==> config.mk <==
export PLATFORM = asap7
export DESIGN_NAME = sobel_edge_detect_8bit
export DESIGN_NICKNAME = d
export VERILOG_FILES = /design/src/rtl/sobel_pkg.sv /design/src/rtl/sobel_sync_delay.sv /design/src/rtl/sobel_edge_detect_8bit.sv
export SDC_FILE = /design/constraint.sdc
export NUM_CORES = 1
export LEC_CHECK = 0
export BUFFER_PORTS_ARGS = -buffer_cell BUFx4_ASAP7_75t_R
export CORE_MARGIN = 2
export CORE_UTILIZATION = 50
export CORNER = BC
export DETAILED_ROUTE_END_ITERATION = 10
export PLACE_DENSITY = 0.72
export SYNTH_ARGS = -nofsm -noshare
export SYNTH_HDL_FRONTEND = slang
export SYNTH_HIERARCHICAL = 1
export SYNTH_MINIMUM_KEEP_SIZE = 0
export SYNTH_SLANG_ARGS = --single-unit
==> constraint.sdc <==
# times in ps, capacitances in fF
create_clock -name clk -period 820 [get_ports clk]
set_clock_uncertainty 20 [all_clocks]
set_input_delay 246 -clock clk [delete_from_list [all_inputs] [get_ports clk]]
set_output_delay 246 -clock clk [all_outputs]
set_load 1 [all_outputs]
==> src/rtl/sobel_pkg.sv <==
// Shared constants and helpers for the Sobel edge-detection datapath.
package sobel_pkg;

    localparam int SOBEL_SUM_W   = 10;
    localparam int SOBEL_MAG_W   = 11;
    localparam int SOBEL_LATENCY = 3;

    localparam logic [7:0] SOBEL_SAT = 8'hFF;

    // Larger minus smaller, so the result never wraps.
    function automatic logic [SOBEL_SUM_W-1:0] abs_diff(
        input logic [SOBEL_SUM_W-1:0] a,
        input logic [SOBEL_SUM_W-1:0] b
    );
        return (a >= b) ? (a - b) : (b - a);
    endfunction

endpackage

==> src/rtl/sobel_sync_delay.sv <==
// Fixed-depth shift register used to align frame sync with the datapath.
module sobel_sync_delay #(
    parameter int WIDTH = 1,
    parameter int DEPTH = 1
) (
    input  logic             clk,
    input  logic             rst_n,
    input  logic [WIDTH-1:0] data_i,
    output logic [WIDTH-1:0] data_o
);

    logic [DEPTH-1:0][WIDTH-1:0] pipe_q;

    always_ff @(posedge clk or negedge rst_n) begin
        if (!rst_n) begin
            pipe_q <= '0;
        end else begin
            pipe_q[0] <= data_i;
            for (int i = 1; i < DEPTH; i++) begin
                pipe_q[i] <= pipe_q[i-1];
            end
        end
    end

    assign data_o = pipe_q[DEPTH-1];

endmodule

==> src/rtl/sobel_edge_detect_8bit.sv <==
// 3-stage Sobel |Gx|+|Gy| magnitude, threshold bit and per-frame edge count.
module sobel_edge_detect_8bit
    import sobel_pkg::*;
#(
    parameter logic [9:0] IMG_HDISP = 10'd640,
    parameter logic [9:0] IMG_VDISP = 10'd480,
    parameter int         CNT_W     = 19
) (
    input  logic             clk,
    input  logic             rst_n,
    input  logic             matrix_frame_vsync,
    input  logic             matrix_frame_href,
    input  logic             matrix_frame_clken,
    input  logic [7:0]       matrix_p11,
    input  logic [7:0]       matrix_p12,
    input  logic [7:0]       matrix_p13,
    input  logic [7:0]       matrix_p21,
    input  logic [7:0]       matrix_p22,
    input  logic [7:0]       matrix_p23,
    input  logic [7:0]       matrix_p31,
    input  logic [7:0]       matrix_p32,
    input  logic [7:0]       matrix_p33,
    input  logic [7:0]       thresh,
    output logic             post_frame_vsync,
    output logic             post_frame_href,
    output logic             post_frame_clken,
    output logic [7:0]       post_img_mag,
    output logic             post_img_bit,
    output logic [CNT_W-1:0] edge_count
);

    if ((64'd1 << CNT_W) <= (64'(IMG_HDISP) * 64'(IMG_VDISP))) begin : g_bad_cnt_w
        $error("CNT_W too small for one frame of pixels");
    end

    localparam int W = SOBEL_SUM_W;

    logic [W-1:0] gx_p_q, gx_n_q, gy_p_q, gy_n_q;
    logic [W-1:0] gx_abs_q, gy_abs_q;
    logic [1:0]   href_q;
    logic [7:0]   mag_q, mag_d;
    logic         bit_q, bit_d;
    logic [SOBEL_MAG_W-1:0] sum;

    // p22 has zero weight in both kernels.
    logic [7:0] unused_p22;
    assign unused_p22 = matrix_p22;

    always_ff @(posedge clk or negedge rst_n) begin
        if (!rst_n) begin
            gx_p_q   <= '0;
            gx_n_q   <= '0;
            gy_p_q   <= '0;
            gy_n_q   <= '0;
            gx_abs_q <= '0;
            gy_abs_q <= '0;
            href_q   <= '0;
            mag_q    <= '0;
            bit_q    <= 1'b0;
        end else begin
            gx_p_q   <= W'(matrix_p13) + {W'(matrix_p23), 1'b0} + W'(matrix_p33);
            gx_n_q   <= W'(matrix_p11) + {W'(matrix_p21), 1'b0} + W'(matrix_p31);
            gy_p_q   <= W'(matrix_p11) + {W'(matrix_p12), 1'b0} + W'(matrix_p13);
            gy_n_q   <= W'(matrix_p31) + {W'(matrix_p32), 1'b0} + W'(matrix_p33);
            gx_abs_q <= abs_diff(gx_p_q, gx_n_q);
            gy_abs_q <= abs_diff(gy_p_q, gy_n_q);
            href_q   <= {href_q[0], matrix_frame_href};
            mag_q    <= mag_d;
            bit_q    <= bit_d;
        end
    end

    // Threshold uses the full sum so values above 255 still compare correctly.
    always_comb begin
        mag_d = '0;
        bit_d = 1'b0;
        sum   = {1'b0, gx_abs_q} + {1'b0, gy_abs_q};
        if (href_q[1]) begin
            mag_d = (sum > SOBEL_MAG_W'(SOBEL_SAT)) ? SOBEL_SAT : sum[7:0];
            bit_d = (sum >= {3'b000, thresh});
        end
    end

    sobel_sync_delay #(
        .WIDTH(3),
        .DEPTH(SOBEL_LATENCY)
    ) u_sync (
        .clk   (clk),
        .rst_n (rst_n),
        .data_i({matrix_frame_vsync, matrix_frame_href, matrix_frame_clken}),
        .data_o({post_frame_vsync, post_frame_href, post_frame_clken})
    );

    assign post_img_mag = mag_q;
    assign post_img_bit = bit_q;

    logic [CNT_W-1:0] acc_q, acc_d, cnt_q, cnt_d;
    logic             vsync_q, vsync_rise, hit;

    assign vsync_rise = post_frame_vsync & ~vsync_q;
    assign hit        = post_frame_href & post_frame_clken & bit_q;

    always_comb begin
        acc_d = acc_q;
        cnt_d = cnt_q;
        if (vsync_rise) begin
            cnt_d = acc_q;
            acc_d = CNT_W'(hit);
        end else if (hit && (acc_q != '1)) begin
            acc_d = acc_q + CNT_W'(1);
        end
    end

    always_ff @(posedge clk or negedge rst_n) begin
        if (!rst_n) begin
            vsync_q <= 1'b0;
            acc_q   <= '0;
            cnt_q   <= '0;
        end else begin
            vsync_q <= post_frame_vsync;
            acc_q   <= acc_d;
            cnt_q   <= cnt_d;
        end
    end

    assign edge_count = cnt_q;

endmodule

* Yosys cells after proc, flatten, opt, wreduce, memory -nomap -nowiden
Index checks and enable logic that the tools add are counted.
** Cells by class
- Eq/ne operators :: 1
- Reduce and logical (&&, ||, !) cells :: 2
- Muxes and demuxes :: 7
- Add/sub/neg operators :: 14
- $lt $le $gt $ge :: 4
- Bitwise logic cells :: 4
** Operators by type and width (number)
- 10-bit by 8-bit adder with 10-bit output :: 4
- 8-bit by 9-bit adder with 10-bit output :: 4
- 10-bit subtractor :: 4
- 19-bit two-way mux :: 2
- 10-bit greater-or-equal comparator :: 2
- 10-bit two-way mux :: 2
- 19-bit by 1-bit adder with 19-bit output (second input constant) :: 1
- 19-bit inequality test (second input constant) :: 1
- 8-bit two-way mux :: 2
- 10-bit by 10-bit adder with 11-bit output :: 1
- 11-bit by 8-bit greater-or-equal comparator with 1-bit output :: 1
- 11-bit by 8-bit > comparator with 1-bit output (second input constant) :: 1
- 1-bit bitwise AND :: 3
- 2-bit nonzero test :: 1
- 1-bit logical AND :: 1
- 1-bit two-way mux :: 1
- 1-bit inverter :: 1
** Storage, ports and cells
- Logic and storage cells :: 47
- Bits in registers :: 119
- Input port bits :: 85

* Depth between registers and ports, before layout
Gate-level depths: netlist of the first run.
- Depth after elaboration :: 5
- Depth in mapped cells :: 14
- Mapped depth without buffers :: 14

* Cells and area by module
The synthesis of the first run kept the hierarchy.
** By module, submodules not included
- sobel_edge_detect_8bit :: cells an instance 801, area each 115.736 um2, seq. area each 41.699 um2, times used 1
- sobel_sync_delay :: cells an instance 22, area each 4.330 um2, seq. area each 3.412 um2, times used 1

* Worst setup path before layout of the first run
OpenSTA, ideal clock, no wires.
- Path type :: in2reg
- Start :: in matrix_p31[1]
- End :: reg gx_n_q[8]
- Setup slack :: 254.2 ps
- Stages on the path :: 14
- Data required time :: 785.3 ps
- Arrival time :: 531.1 ps
- Path through :: INVx1 FAx1 AND3x1 INVx1 MAJx2 MAJx2 MAJx2 MAJx2 INVx1 FAx1 INVx1 FAx1 XOR2x2 XNOR2x2
** On the way
- Longest elaborated chain between the ends :: 1
** RTL lines
- start, declared :: line sobel_edge_detect_8bit.sv:20 : input logic [7:0] matrix_p31,
- 10-bit by 8-bit adder with 10-bit output :: line sobel_edge_detect_8bit.sv:62 : gx_n_q <= W'(matrix_p11) + {W'(matrix_p21), 1'b0} + W'(matrix_p31);
- end signal, assigned :: line sobel_edge_detect_8bit.sv:62
- end, declared :: line sobel_edge_detect_8bit.sv:38 : logic [W-1:0] gx_p_q, gx_n_q, gy_p_q, gy_n_q;
Every way passes these cells.
A chain may end at the register's enable or synchronous reset.

* Final worst setup path of the first run
- Start :: in matrix_p11[1]
- End :: reg gx_n_q[8]
** On the way
- Longest elaborated chain between the ends :: 2
** RTL lines
- start, declared :: line sobel_edge_detect_8bit.sv:14 : input logic [7:0] matrix_p11,
- 8-bit by 9-bit adder with 10-bit output :: line sobel_edge_detect_8bit.sv:62
- 10-bit by 8-bit adder with 10-bit output :: line sobel_edge_detect_8bit.sv:62
Every way passes these cells.

==> impl_metrics.env, run 1 <==
export IMPL_final_nets=1172
export IMPL_cts_tree="built"
export IMPL_ys_seq_area_share_pct=37.6
export IMPL_totalWireLength_um=1990
export IMPL_outcome="finished, final reports clean"
export IMPL_die_x_um=19.5
export IMPL_yosys_top_cells_area="DFFASRHQNx1, FAx1, XNOR2x2, INVx1, MAJx2"
export IMPL_period_needed_ps=541
export IMPL_grt_pass1_wl_um=3340
export IMPL_end_kind="flip-flop"
export IMPL_synth_top_area_share_pct=37.6
export IMPL_clkLatencyLatePin_ps=62
export IMPL_drt_first_pass_iters=4
export IMPL_ctsHoldBuffers=0
export IMPL_vias_per_cell=6.25
export IMPL_clk_path_buf_depth=2
export IMPL_path_class="primary input to flip-flop"
export IMPL_critical_path_slowest_cell="FAx1"
export IMPL_clock_fmax_mhz=1850
export IMPL_path_clk_slew_ps=11
export IMPL_cts_sinks=119
export IMPL_synthTopCellsByCount="INVx1, DFFASRHQNx1, XNOR2x2"
export IMPL_ant_nets=0
export IMPL_cp_cell_sequence="BUFx4, INVx1, FAx1, AND3x1, INVx1, MAJx2, MAJx2, MAJx2, MAJx2, INVx1, FAx1, INVx1, FAx1, XOR2x2, XNOR2x2"
export IMPL_worst_setup_path_start_kind="primary input"
export IMPL_die_h_um=19.5
export IMPL_drv_cap=0
export IMPL_grt_pass1_vias=6992
export IMPL_place_gp_congestion=0.555
export IMPL_drive_gt1_share_pct=34.9
export IMPL_hp_class="flip-flop to flip-flop"
export IMPL_fin_setup_tns_ps=0
export IMPL_initial_core_util_pct=51.4
export IMPL_crit_arrival_ps=565
export IMPL_htree_levels=4
export IMPL_p_leak_nw=77.6
export IMPL_final_util_pct=61.2
export IMPL_cts_made_buffers=17
export IMPL_boundaryPins=116
export IMPL_grt_setup_unrepaired="no"
export IMPL_tightest_slew_ps=250
export IMPL_routedWlPerCell_um=1.70
export IMPL_synth_most_common_cell="INVx1"
export IMPL_grt_overflow_total=0
export IMPL_placed_cells=1135
export IMPL_n_antenna_cell=0
export IMPL_route_vias_total=7295
export IMPL_fin_crit_sh_pct=65.9
export IMPL_hold_viol_final=0
export IMPL_yosysWarningCount=33
export IMPL_syn2layout_area_growth_pct=19.0
export IMPL_fillers=1213
export IMPL_slew_headroom_pct=22.0
export IMPL_critical_path_required_ps=844
export IMPL_cts_setup_buffers=0
export IMPL_synth_distinct_cells=48
export IMPL_die_area_um2=380
export IMPL_io_buffer_count=107
export IMPL_fp_row_count=56
export IMPL_slew_violations=0
export IMPL_ys_seq_elements=119
export IMPL_finalSetupViolCount=0
export IMPL_ir_worst_vdd_mv=3.57
export IMPL_syn_area_um2=120
export IMPL_grt_max_degree=66
export IMPL_layoutNonFillerInstCount=1167
export IMPL_cts_resized_gates=0
export IMPL_ctsRootBufferMaster="BUFx4"
export IMPL_fin_ws_ps=279
export IMPL_p_per_area_mw_per_mm2=10400
export IMPL_drc=0
export IMPL_yosys_area_top_type="DFFASRHQNx1"
export IMPL_drtIter0Drc=177
export IMPL_track_usage_pct=6.50
export IMPL_core_um2=234
export IMPL_async_reset_ff_share_pct=100
export IMPL_synth_top_flop_cell="DFFASRHQNx1"
export IMPL_cp_slowest_stage_delay_ps=51
export IMPL_dp_hpwl_um=1670
export IMPL_power_w=0.00148
export IMPL_place_ws_ps=219
export IMPL_netlist_instances=823
export IMPL_cp_max_fo=2
export IMPL_postSynthAreaPerCell_um2=0.146
## routing by layer
layer | GRT usage, % | vias up | wire [um]
M1 | - | 2897 | -
M2 | 14.0 | 4052 | 768
M3 | 13.1 | 302 | 985
M4 | 2.82 | 44 | 183
M5 | 1.87 | 0 | 52
M6 | 0 | 0 | 0
M7 | 0 | - | 0
## stage by stage
stage / cell area, um2 / hold WS [ps]
floorplan: 125 / 10.8
global placement: 137 / 12.0
detailed placement: 137 / 11.6
CTS: 143 / 10.1
global route: 143 / 11.4
finish: 143 / 9.60
## final timing paths
check                               startpoint                   endpoint  slack (ps)  cells past startpoint
max                              matrix_p11[1]        gx_n_q[8]$_DFF_PN0_         279                     15
min                        href_q[0]$_DFF_PN0_        href_q[1]$_DFF_PN0_          10                      1
max reg2reg                  vsync_q$_DFF_PN0_      acc_q[16]$_DFFE_PN0P_         513                      2
min reg2reg                href_q[0]$_DFF_PN0_        href_q[1]$_DFF_PN0_          10                      1
max in group asynchronous                rst_n        gy_p_q[2]$_DFF_PN0_         494                      2
min in group asynchronous                rst_n  edge_count[9]$_DFFE_PN0P_         180                      1
## final cells by class
class	instances	area [um2]	area share [%]
flip-flops and latches	119	45.1	31.6
inverters	164	7.45	5.21
clock buffers	21	4.30	3.01
well taps	112	3.27	2.29
clock inverters	11	1.22	0.857
multi-input cells	513	65.4	45.7
repair buffers	108	11.0	7.70
tie cells	119	5.21	3.64
## critical path, delay by kind of cell
kind	cells	cell delay, ps
adders and majority gates	7	169
buffers and inverters	5	68
xor gates and xnor gates	2	51
and+or+nand+nor	1	29
## cell families (layout without fill, tap and decap cells)
family | Yosys count | after routing | share of synthesized area (%)
compound gates | 150 | 150 | 15.9
xor+xnor | 85 | 85 | 11.4
fa+ha+maj | 88 | 88 | 12.3
buf+inv | 189 | 304 | 7.92
flops | 119 | 119 | 37.6
other cells | 2 | 119 | 0.0729
simple gates | 190 | 190 | 14.7
## cells in the final DEF, fill, tap and decap left out, drive strengths merged, types with 2 or more instances in the layout
master / n
AOI221: 5
OA21: 17
AND3: 40
NAND3: 3
DFFASRHQN: 119
AOI21: 30
AO221: 9
AO211: 2
OR4: 6
AOI211: 4
NOR2: 20
AO31: 5
MAJ: 43
AO21: 34
AO32: 3
OR3: 22
INV: 174
NAND2: 36
OA31: 7
OR2: 18
OA211: 11
BUF: 129
XOR2: 28
AND2: 27
NOR3: 6
OR5: 2
OAI21: 11
AND5: 2
FA: 45
TIEHI: 119
AOI22: 3
XNOR2: 57
AND4: 8
AO22: 5
## sequential cells by signal, summed over array words and instances, names as in the netlist
signal / flops
acc_q: 19
edge_count: 19
gx_abs_q: 10
gx_n_q: 10
gx_p_q: 10
gy_abs_q: 10
gy_n_q: 10
gy_p_q: 10
href_q: 2
post_img_bit: 1
post_img_mag: 8
u_sync/data_o: 3
u_sync/pipe_q: 6
vsync_q: 1
## power by group
group	switching (W)	total, W	internal, W
sequential	0.0000806	0.000361	0.000280
combinational	0.000386	0.000865	0.000479
clock	0.000102	0.000258	0.000156
total	0.000568	0.00148	0.000916
No activity file was read; power rests on OpenSTA's default activity.
==> run 2: changes to the inputs <==
==> constraint.sdc (replaced) <==
# times in ps, capacitances in fF
create_clock -name clk -period 543 [get_ports clk]
set_clock_uncertainty 20 [all_clocks]
set_input_delay 162.9 -clock clk [delete_from_list [all_inputs] [get_ports clk]]
set_output_delay 162.9 -clock clk [all_outputs]
set_load 1 [all_outputs]
==> run 2 against run 1 <==
Clock power rose by 41%. Global-route usage grew 0.075 points. Combinational power grew 51%. Routed wire length grew 0.40%. Final cell count barely moved. Register-to-register slack worse by 280 ps. Power up 50%. Count of clock-buffer cells in the layout fell by 1. Non-clock buffer count rose by 1. Critical path type unchanged. Largest power group unchanged.
==> impl_metrics.env, run 2 (synthesis gave the netlist of run 1 again) <==
export IMPL_outcome="finished, final reports clean"
export IMPL_tightest_slew_ps=280
export IMPL_end_kind="flip-flop"
export IMPL_grt_pass1_vias=7147
export IMPL_io_buffer_count=107
export IMPL_most_common_layout_cells="INVx1, DFFASRHQNx1, TIEHIx1, BUFx4, XNOR2x2"
export IMPL_cts_sinks=119
export IMPL_dp_hpwl_um=1670
export IMPL_grt_setup_unrepaired="no"
export IMPL_holdPathStages=1
export IMPL_crit_buf_inv=5
export IMPL_hold_start="href_q[0]$_DFF_PN0_"
export IMPL_routedWlPerCell_um=1.71
export IMPL_path_depth=15
export IMPL_clk_path_buf_depth=2
export IMPL_r2r_end="gy_abs_q[6]$_DFF_PN0_"
export IMPL_die_x_um=19.5
export IMPL_wl_m2_um=756
export IMPL_n_antenna_cell=0
export IMPL_fin_ws_ps=87.5
export IMPL_totalWireLength_um=2000
export IMPL_finalSetupViolCount=0
export IMPL_crit_family="adder cells"
export IMPL_regToRegSetupSlack_ps=237
export IMPL_hold_ws_ps=7.89
export IMPL_cp_startpoint="matrix_p31[1]"
export IMPL_rr_worst_depth=8
export IMPL_routed_top_layer="M5"
export IMPL_crit_arrival_ps=479
export IMPL_ant_nets=0
export IMPL_boundaryPins=116
export IMPL_core_um2=234
export IMPL_cts_tree="built"
export IMPL_path_class="primary input to flip-flop"
export IMPL_ir_worst_vdd_mv=5.46
export IMPL_layout_commonest_cell="INVx1"
export IMPL_ctsRootBufferMaster="BUFx4"
export IMPL_grt_max_degree=101
export IMPL_period_needed_ps=456
export IMPL_vias_per_cell=6.32
export IMPL_critical_path_slowest_cell="FAx1"
export IMPL_drive_gt1_share_pct=34.9
export IMPL_cp_slowest_stage_delay_ps=52
export IMPL_worst_setup_path_start_kind="primary input"
export IMPL_cts_setup_buffers=0
export IMPL_crit_end="gx_n_q[8]$_DFF_PN0_"
export IMPL_p_per_area_mw_per_mm2=15600
export IMPL_wl_m3_um=1000
export IMPL_clock_fmax_mhz=2200
export IMPL_drt_first_pass_iters=4
export IMPL_die_area_um2=380
export IMPL_critical_path_required_ps=567
export IMPL_rr_startpoint="gy_p_q[4]$_DFF_PN0_"
export IMPL_htree_levels=4
export IMPL_syn2layout_area_growth_pct=18.8
export IMPL_fin_crit_sh_pct=83.9
export IMPL_cts_resized_gates=0
export IMPL_drc=0
export IMPL_die_h_um=19.5
export IMPL_cts_made_buffers=17
export IMPL_hp_class="flip-flop to flip-flop"
export IMPL_drv_cap=0
export IMPL_cp_cell_sequence="BUFx4, INVx1, FAx1, AND3x1, INVx1, MAJx2, MAJx2, MAJx2, MAJx2, INVx1, FAx1, INVx1, FAx1, XOR2x2, XNOR2x2"
export IMPL_initial_core_util_pct=51.4
export IMPL_hold_viol_final=0
export IMPL_slew_headroom_pct=12.3
export IMPL_cp_max_fo=2
export IMPL_place_gp_congestion=0.560
export IMPL_p_leak_nw=77.3
export IMPL_route_vias_total=7378
export IMPL_final_nets=1173
export IMPL_slew_violations=0
export IMPL_track_usage_pct=6.58
export IMPL_fp_row_count=56
export IMPL_dr_wl_m4_um=199
export IMPL_clkLatencyLatePin_ps=63
export IMPL_grt_overflow_total=0
export IMPL_fin_setup_tns_ps=0
export IMPL_grt_pass1_wl_um=3370
export IMPL_ctsHoldBuffers=0
export IMPL_drtIter0Drc=226
export IMPL_place_ws_ps=26.8
export IMPL_path_clk_slew_ps=11
## run 2: area by class of cell
cell class	count	area (um2)
Fill cell	1216	90.9
Tap cell	112	3.27
Sequential cell	119	45.1
Multi-Input combinational cell	513	65.4
Clock inverter	12	1.31
Timing Repair Buffer	109	11.1
Tie cell	119	5.21
Inverter	164	7.45
Clock buffer	20	3.85
## run 2: worst min path at each step
stage / slack, ps / end
5_1_grt: 10 / href_q[1]$_DFF_PN0_
3_3_place_gp: 12 / href_q[1]$_DFF_PN0_
3_5_place_dp: 12 / href_q[1]$_DFF_PN0_
6_report: 8 / href_q[1]$_DFF_PN0_
4_1_cts: 9 / href_q[1]$_DFF_PN0_
2_1_floorplan: 11 / href_q[1]$_DFF_PN0_
## run 2: through the flow
stage	utilization, %	std cells	total power (W)	cell area [um2]
after CTS	61.1	1168	0.00223	143
final	61.1	1168	0.00222	143
after floorplan	-	940	0.00172	125
after global routing	61.1	1168	0.00230	143
after global placement	58.9	1136	0.00186	137
after detailed placement	58.9	1136	0.00187	137
## run 2: worst register-to-register path, delay by kind of cell, from the launching register on
| family | cells | stage delay (ps) |
|---|---|---|
| AO/OA/AOI/OAI | 4 | 96 |
| flip-flops | 1 | 62 |
| AND/OR/NAND/NOR | 2 | 59 |
| XOR/XNOR | 2 | 51 |
## run 2: routing by layer
| layer | track usage (%) | up-vias |
|---|---|---|
| M6 | 0 | 0 |
| M5 | 1.65 | 0 |
| M4 | 3.10 | 43 |
| M3 | 13.2 | 338 |
| M1 | - | 2897 |
| M2 | 14.2 | 4100 |
| M7 | 0 | - |
## run 2: power by group
group          switching [W]  internal (W)  total, W
Combinational       0.000586      0.000724   0.00131
Clock               0.000153      0.000211  0.000364
Sequential          0.000122      0.000424  0.000545
Total               0.000861       0.00136   0.00222
==> run 3: changes to the inputs <==
--- a/config.mk
+++ b/config.mk
@@ -5,12 +5,13 @@
 export SDC_FILE = /design/constraint.sdc
 export NUM_CORES = 1
 export LEC_CHECK = 0
+export ABC_AREA = 1
 export BUFFER_PORTS_ARGS = -buffer_cell BUFx4_ASAP7_75t_R
 export CORE_MARGIN = 2
 export CORE_UTILIZATION = 50
 export CORNER = BC
 export DETAILED_ROUTE_END_ITERATION = 10
-export PLACE_DENSITY = 0.72
+export PLACE_DENSITY = 0.74
 export SYNTH_ARGS = -nofsm -noshare
 export SYNTH_HDL_FRONTEND = slang
 export SYNTH_HIERARCHICAL = 1
==> constraint.sdc (replaced) <==
# times in ps, capacitances in fF
create_clock -name clk -period 390 [get_ports clk]
set_clock_uncertainty 20 [all_clocks]
set_input_delay 117 -clock clk [delete_from_list [all_inputs] [get_ports clk]]
set_output_delay 117 -clock clk [all_outputs]
set_load 1 [all_outputs]
==> run 3 against run 2 <==
Clock power increased by 43%. Sequential cell count unchanged. Utilization is 0.82 points higher. Combinational power grew 48%. Global-route usage hardly changed. Synthesized cell count up 17%. Count of clock-buffer cells in the layout rose by 1. Via count up 7.0%. Power rose by 41%. Critical path depth is 1 lower. Final cell count increased by 16%. Register-to-register slack worse by 170 ps. Critical path type unchanged.
==> impl_metrics.env, run 3 <==
export IMPL_hold_ws_ps=8.76
export IMPL_fin_crit_sh_pct=89.6
export IMPL_clk_path_buf_depth=2
export IMPL_fin_setup_tns_ps=0
export IMPL_path_class="primary input to flip-flop"
export IMPL_async_reset_ff_share_pct=100
export IMPL_die_x_um=19.9
export IMPL_slew_headroom_pct=56.6
export IMPL_die_h_um=19.9
export IMPL_yosys_top_cells_area="DFFASRHQNx1, INVx1, FAx1, NOR2x1, NAND2x1"
export IMPL_n_antenna_cell=0
export IMPL_totalWireLength_um=2060
export IMPL_regArea_um2=45.1
export IMPL_p_leak_nw=82.1
export IMPL_grt_pass1_wl_um=3480
export IMPL_period_needed_ps=349
export IMPL_final_util_pct=61.9
export IMPL_grt_overflow_total=0
export IMPL_synth_top_area_share_pct=35.6
export IMPL_place_gp_congestion=0.557
export IMPL_syn2layout_area_growth_pct=21.1
export IMPL_route_vias_total=7898
export IMPL_grt_pass1_vias=7717
export IMPL_track_usage_pct=6.59
export IMPL_htree_levels=4
export IMPL_clock_fmax_mhz=2860
export IMPL_worst_setup_path_start_kind="primary input"
export IMPL_ant_nets=0
export IMPL_drt_first_pass_iters=4
export IMPL_synthTopCellsByCount="INVx1, DFFASRHQNx1, NOR2x1"
export IMPL_drv_cap=0
export IMPL_layout_commonest_cell="INVx1"
export IMPL_netlist_instances=965
export IMPL_grt_max_degree=53
export IMPL_yosysWarningCount=33
export IMPL_io_buffer_count=107
export IMPL_layoutNonFillerInstCount=1359
export IMPL_hold_viol_final=0
export IMPL_synth_top_flop_cell="DFFASRHQNx1"
export IMPL_finalSetupViolCount=0
export IMPL_slew_violations=0
export IMPL_syn_area_um2=127
export IMPL_dp_hpwl_um=1800
export IMPL_cts_made_buffers=17
export IMPL_cp_max_fo=3
export IMPL_postSynthAreaPerCell_um2=0.131
export IMPL_cts_setup_buffers=0
export IMPL_grt_setup_unrepaired="no"
export IMPL_critical_path_required_ps=415
export IMPL_fp_row_count=58
export IMPL_vias_per_cell=5.81
export IMPL_routedWlPerCell_um=1.51
export IMPL_boundaryPins=116
export IMPL_most_common_layout_cells="INVx1, DFFASRHQNx1, TIEHIx1, BUFx4, NOR2x1"
export IMPL_clkLatencyLatePin_ps=63
export IMPL_ctsHoldBuffers=0
export IMPL_end_kind="flip-flop"
export IMPL_cts_resized_gates=0
export IMPL_core_um2=248
export IMPL_hp_class="flip-flop to flip-flop"
export IMPL_grt_use_m3_pct=13.6
export IMPL_cts_sinks=119
export IMPL_synth_most_common_cell="INVx1"
export IMPL_initial_core_util_pct=51.1
export IMPL_drc=0
export IMPL_synth_distinct_cells=40
export IMPL_fillers=1266
export IMPL_ir_worst_vdd_mv=8.51
export IMPL_ys_seq_elements=119
export IMPL_yosys_area_top_type="DFFASRHQNx1"
export IMPL_crit_arrival_ps=374
export IMPL_final_nets=1360
export IMPL_drive_gt1_share_pct=26.5
export IMPL_ys_seq_area_share_pct=35.6
export IMPL_drtIter0Drc=141
export IMPL_outcome="finished, final reports clean"
export IMPL_ctsRootBufferMaster="BUFx4"
export IMPL_m2_usage_pct=13.9
export IMPL_die_area_um2=397
export IMPL_grt_busiest_layer="M2"
export IMPL_path_clk_slew_ps=11
export IMPL_grtUsagem4_pct=3.09
export IMPL_placed_cells=1327
export IMPL_multi_input_area_um2=69.2
export IMPL_tightest_slew_ps=139
export IMPL_p_per_area_mw_per_mm2=20400
export IMPL_cts_tree="built"
## run 3: cell count changes in the layout (fill, tap and decap cells not counted), sizes merged, moves of 14 or more
cell / delta
INV: +73
NAND2: +68
OR2: -16
OAI21: +44
NAND3: +17
NOR2: +86
AND3: -27
XOR2: +17
AOI21: +14
AO21: +30
MAJ: -41
OR3: -22
BUF: +33
XNOR2: -37
## run 3: cell type report
cell class | count | area share [%]
flip-flops and latches | 119 | 29.4
inverters | 239 | 7.18
well taps | 116 | 2.21
multi-input cells | 593 | 45.1
clock buffers | 21 | 2.66
tie cells | 119 | 3.39
repair buffers | 141 | 9.10
clock inverters | 11 | 0.941
## run 3: routing by layer
metal | part of all wire (%) | wire length (um)
M2 | 38 | 782
M7 | 0 | 0
M4 | 9.8 | 201
M5 | 2.2 | 45
M3 | 50 | 1030
M6 | 0 | 0
## run 3: logic make-up after synthesis
| kind of cell | Yosys count | synth area share [%] |
|---|---|---|
| buffers and inverters | 251 | 9.68 |
| xor gates and xnor gates | 65 | 8.26 |
| AOI/OAI and AO/OA | 212 | 18.2 |
| adders and majority gates | 47 | 7.46 |
| and+or+nand+nor | 269 | 20.8 |
| other | 2 | 0.0691 |
| DFF | 119 | 35.6 |
## run 3: path summary, 6_finish.rpt
| kind | startpoint | end | slack (ps) | cells after the start |
|---|---|---|---|---|
| min in group asynchronous | rst_n | u_sync/pipe_q[2]$_DFF_PN0_ | 44 | 1 |
| setup / recovery | matrix_p11[1] | gx_n_q[8]$_DFF_PN0_ | 41 | 14 |
| hold / removal | href_q[0]$_DFF_PN0_ | href_q[1]$_DFF_PN0_ | 9 | 1 |
| hold reg to reg | href_q[0]$_DFF_PN0_ | href_q[1]$_DFF_PN0_ | 9 | 1 |
| max in group asynchronous | rst_n | gx_abs_q[3]$_DFF_PN0_ | 203 | 2 |
| setup reg to reg | acc_q[1]$_DFFE_PN0P_ | acc_q[0]$_DFFE_PN0P_ | 72 | 10 |
## run 3: power breakdown
part	internal, W	switching (W)
clock network	0.000310	0.000211
registers	0.000562	0.000103
logic	0.000854	0.00109
total	0.00173	0.00140
## run 3: critical path: stages
cell     delay [ps]
BUFx4            16
INVx4             6
FAx1             50
INVx1            14
NOR2x1           12
AOI21x1          11
AO221x1          17
OA21x2           18
OA21x2           17
OAI22x1          12
FAx1             18
INVx1            17
FAx1             20
XNOR2x2          27
## run 3: through the flow
step	area, um2	total power (W)	worst slack, ps
6_report	153	0.00313	40.7
5_1_grt	153	0.00326	35.1
4_1_cts	153	0.00315	39.9
3_5_place_dp	148	0.00263	-20.7
3_3_place_gp	148	0.00261	-17.0
2_1_floorplan	132	0.00241	1.01
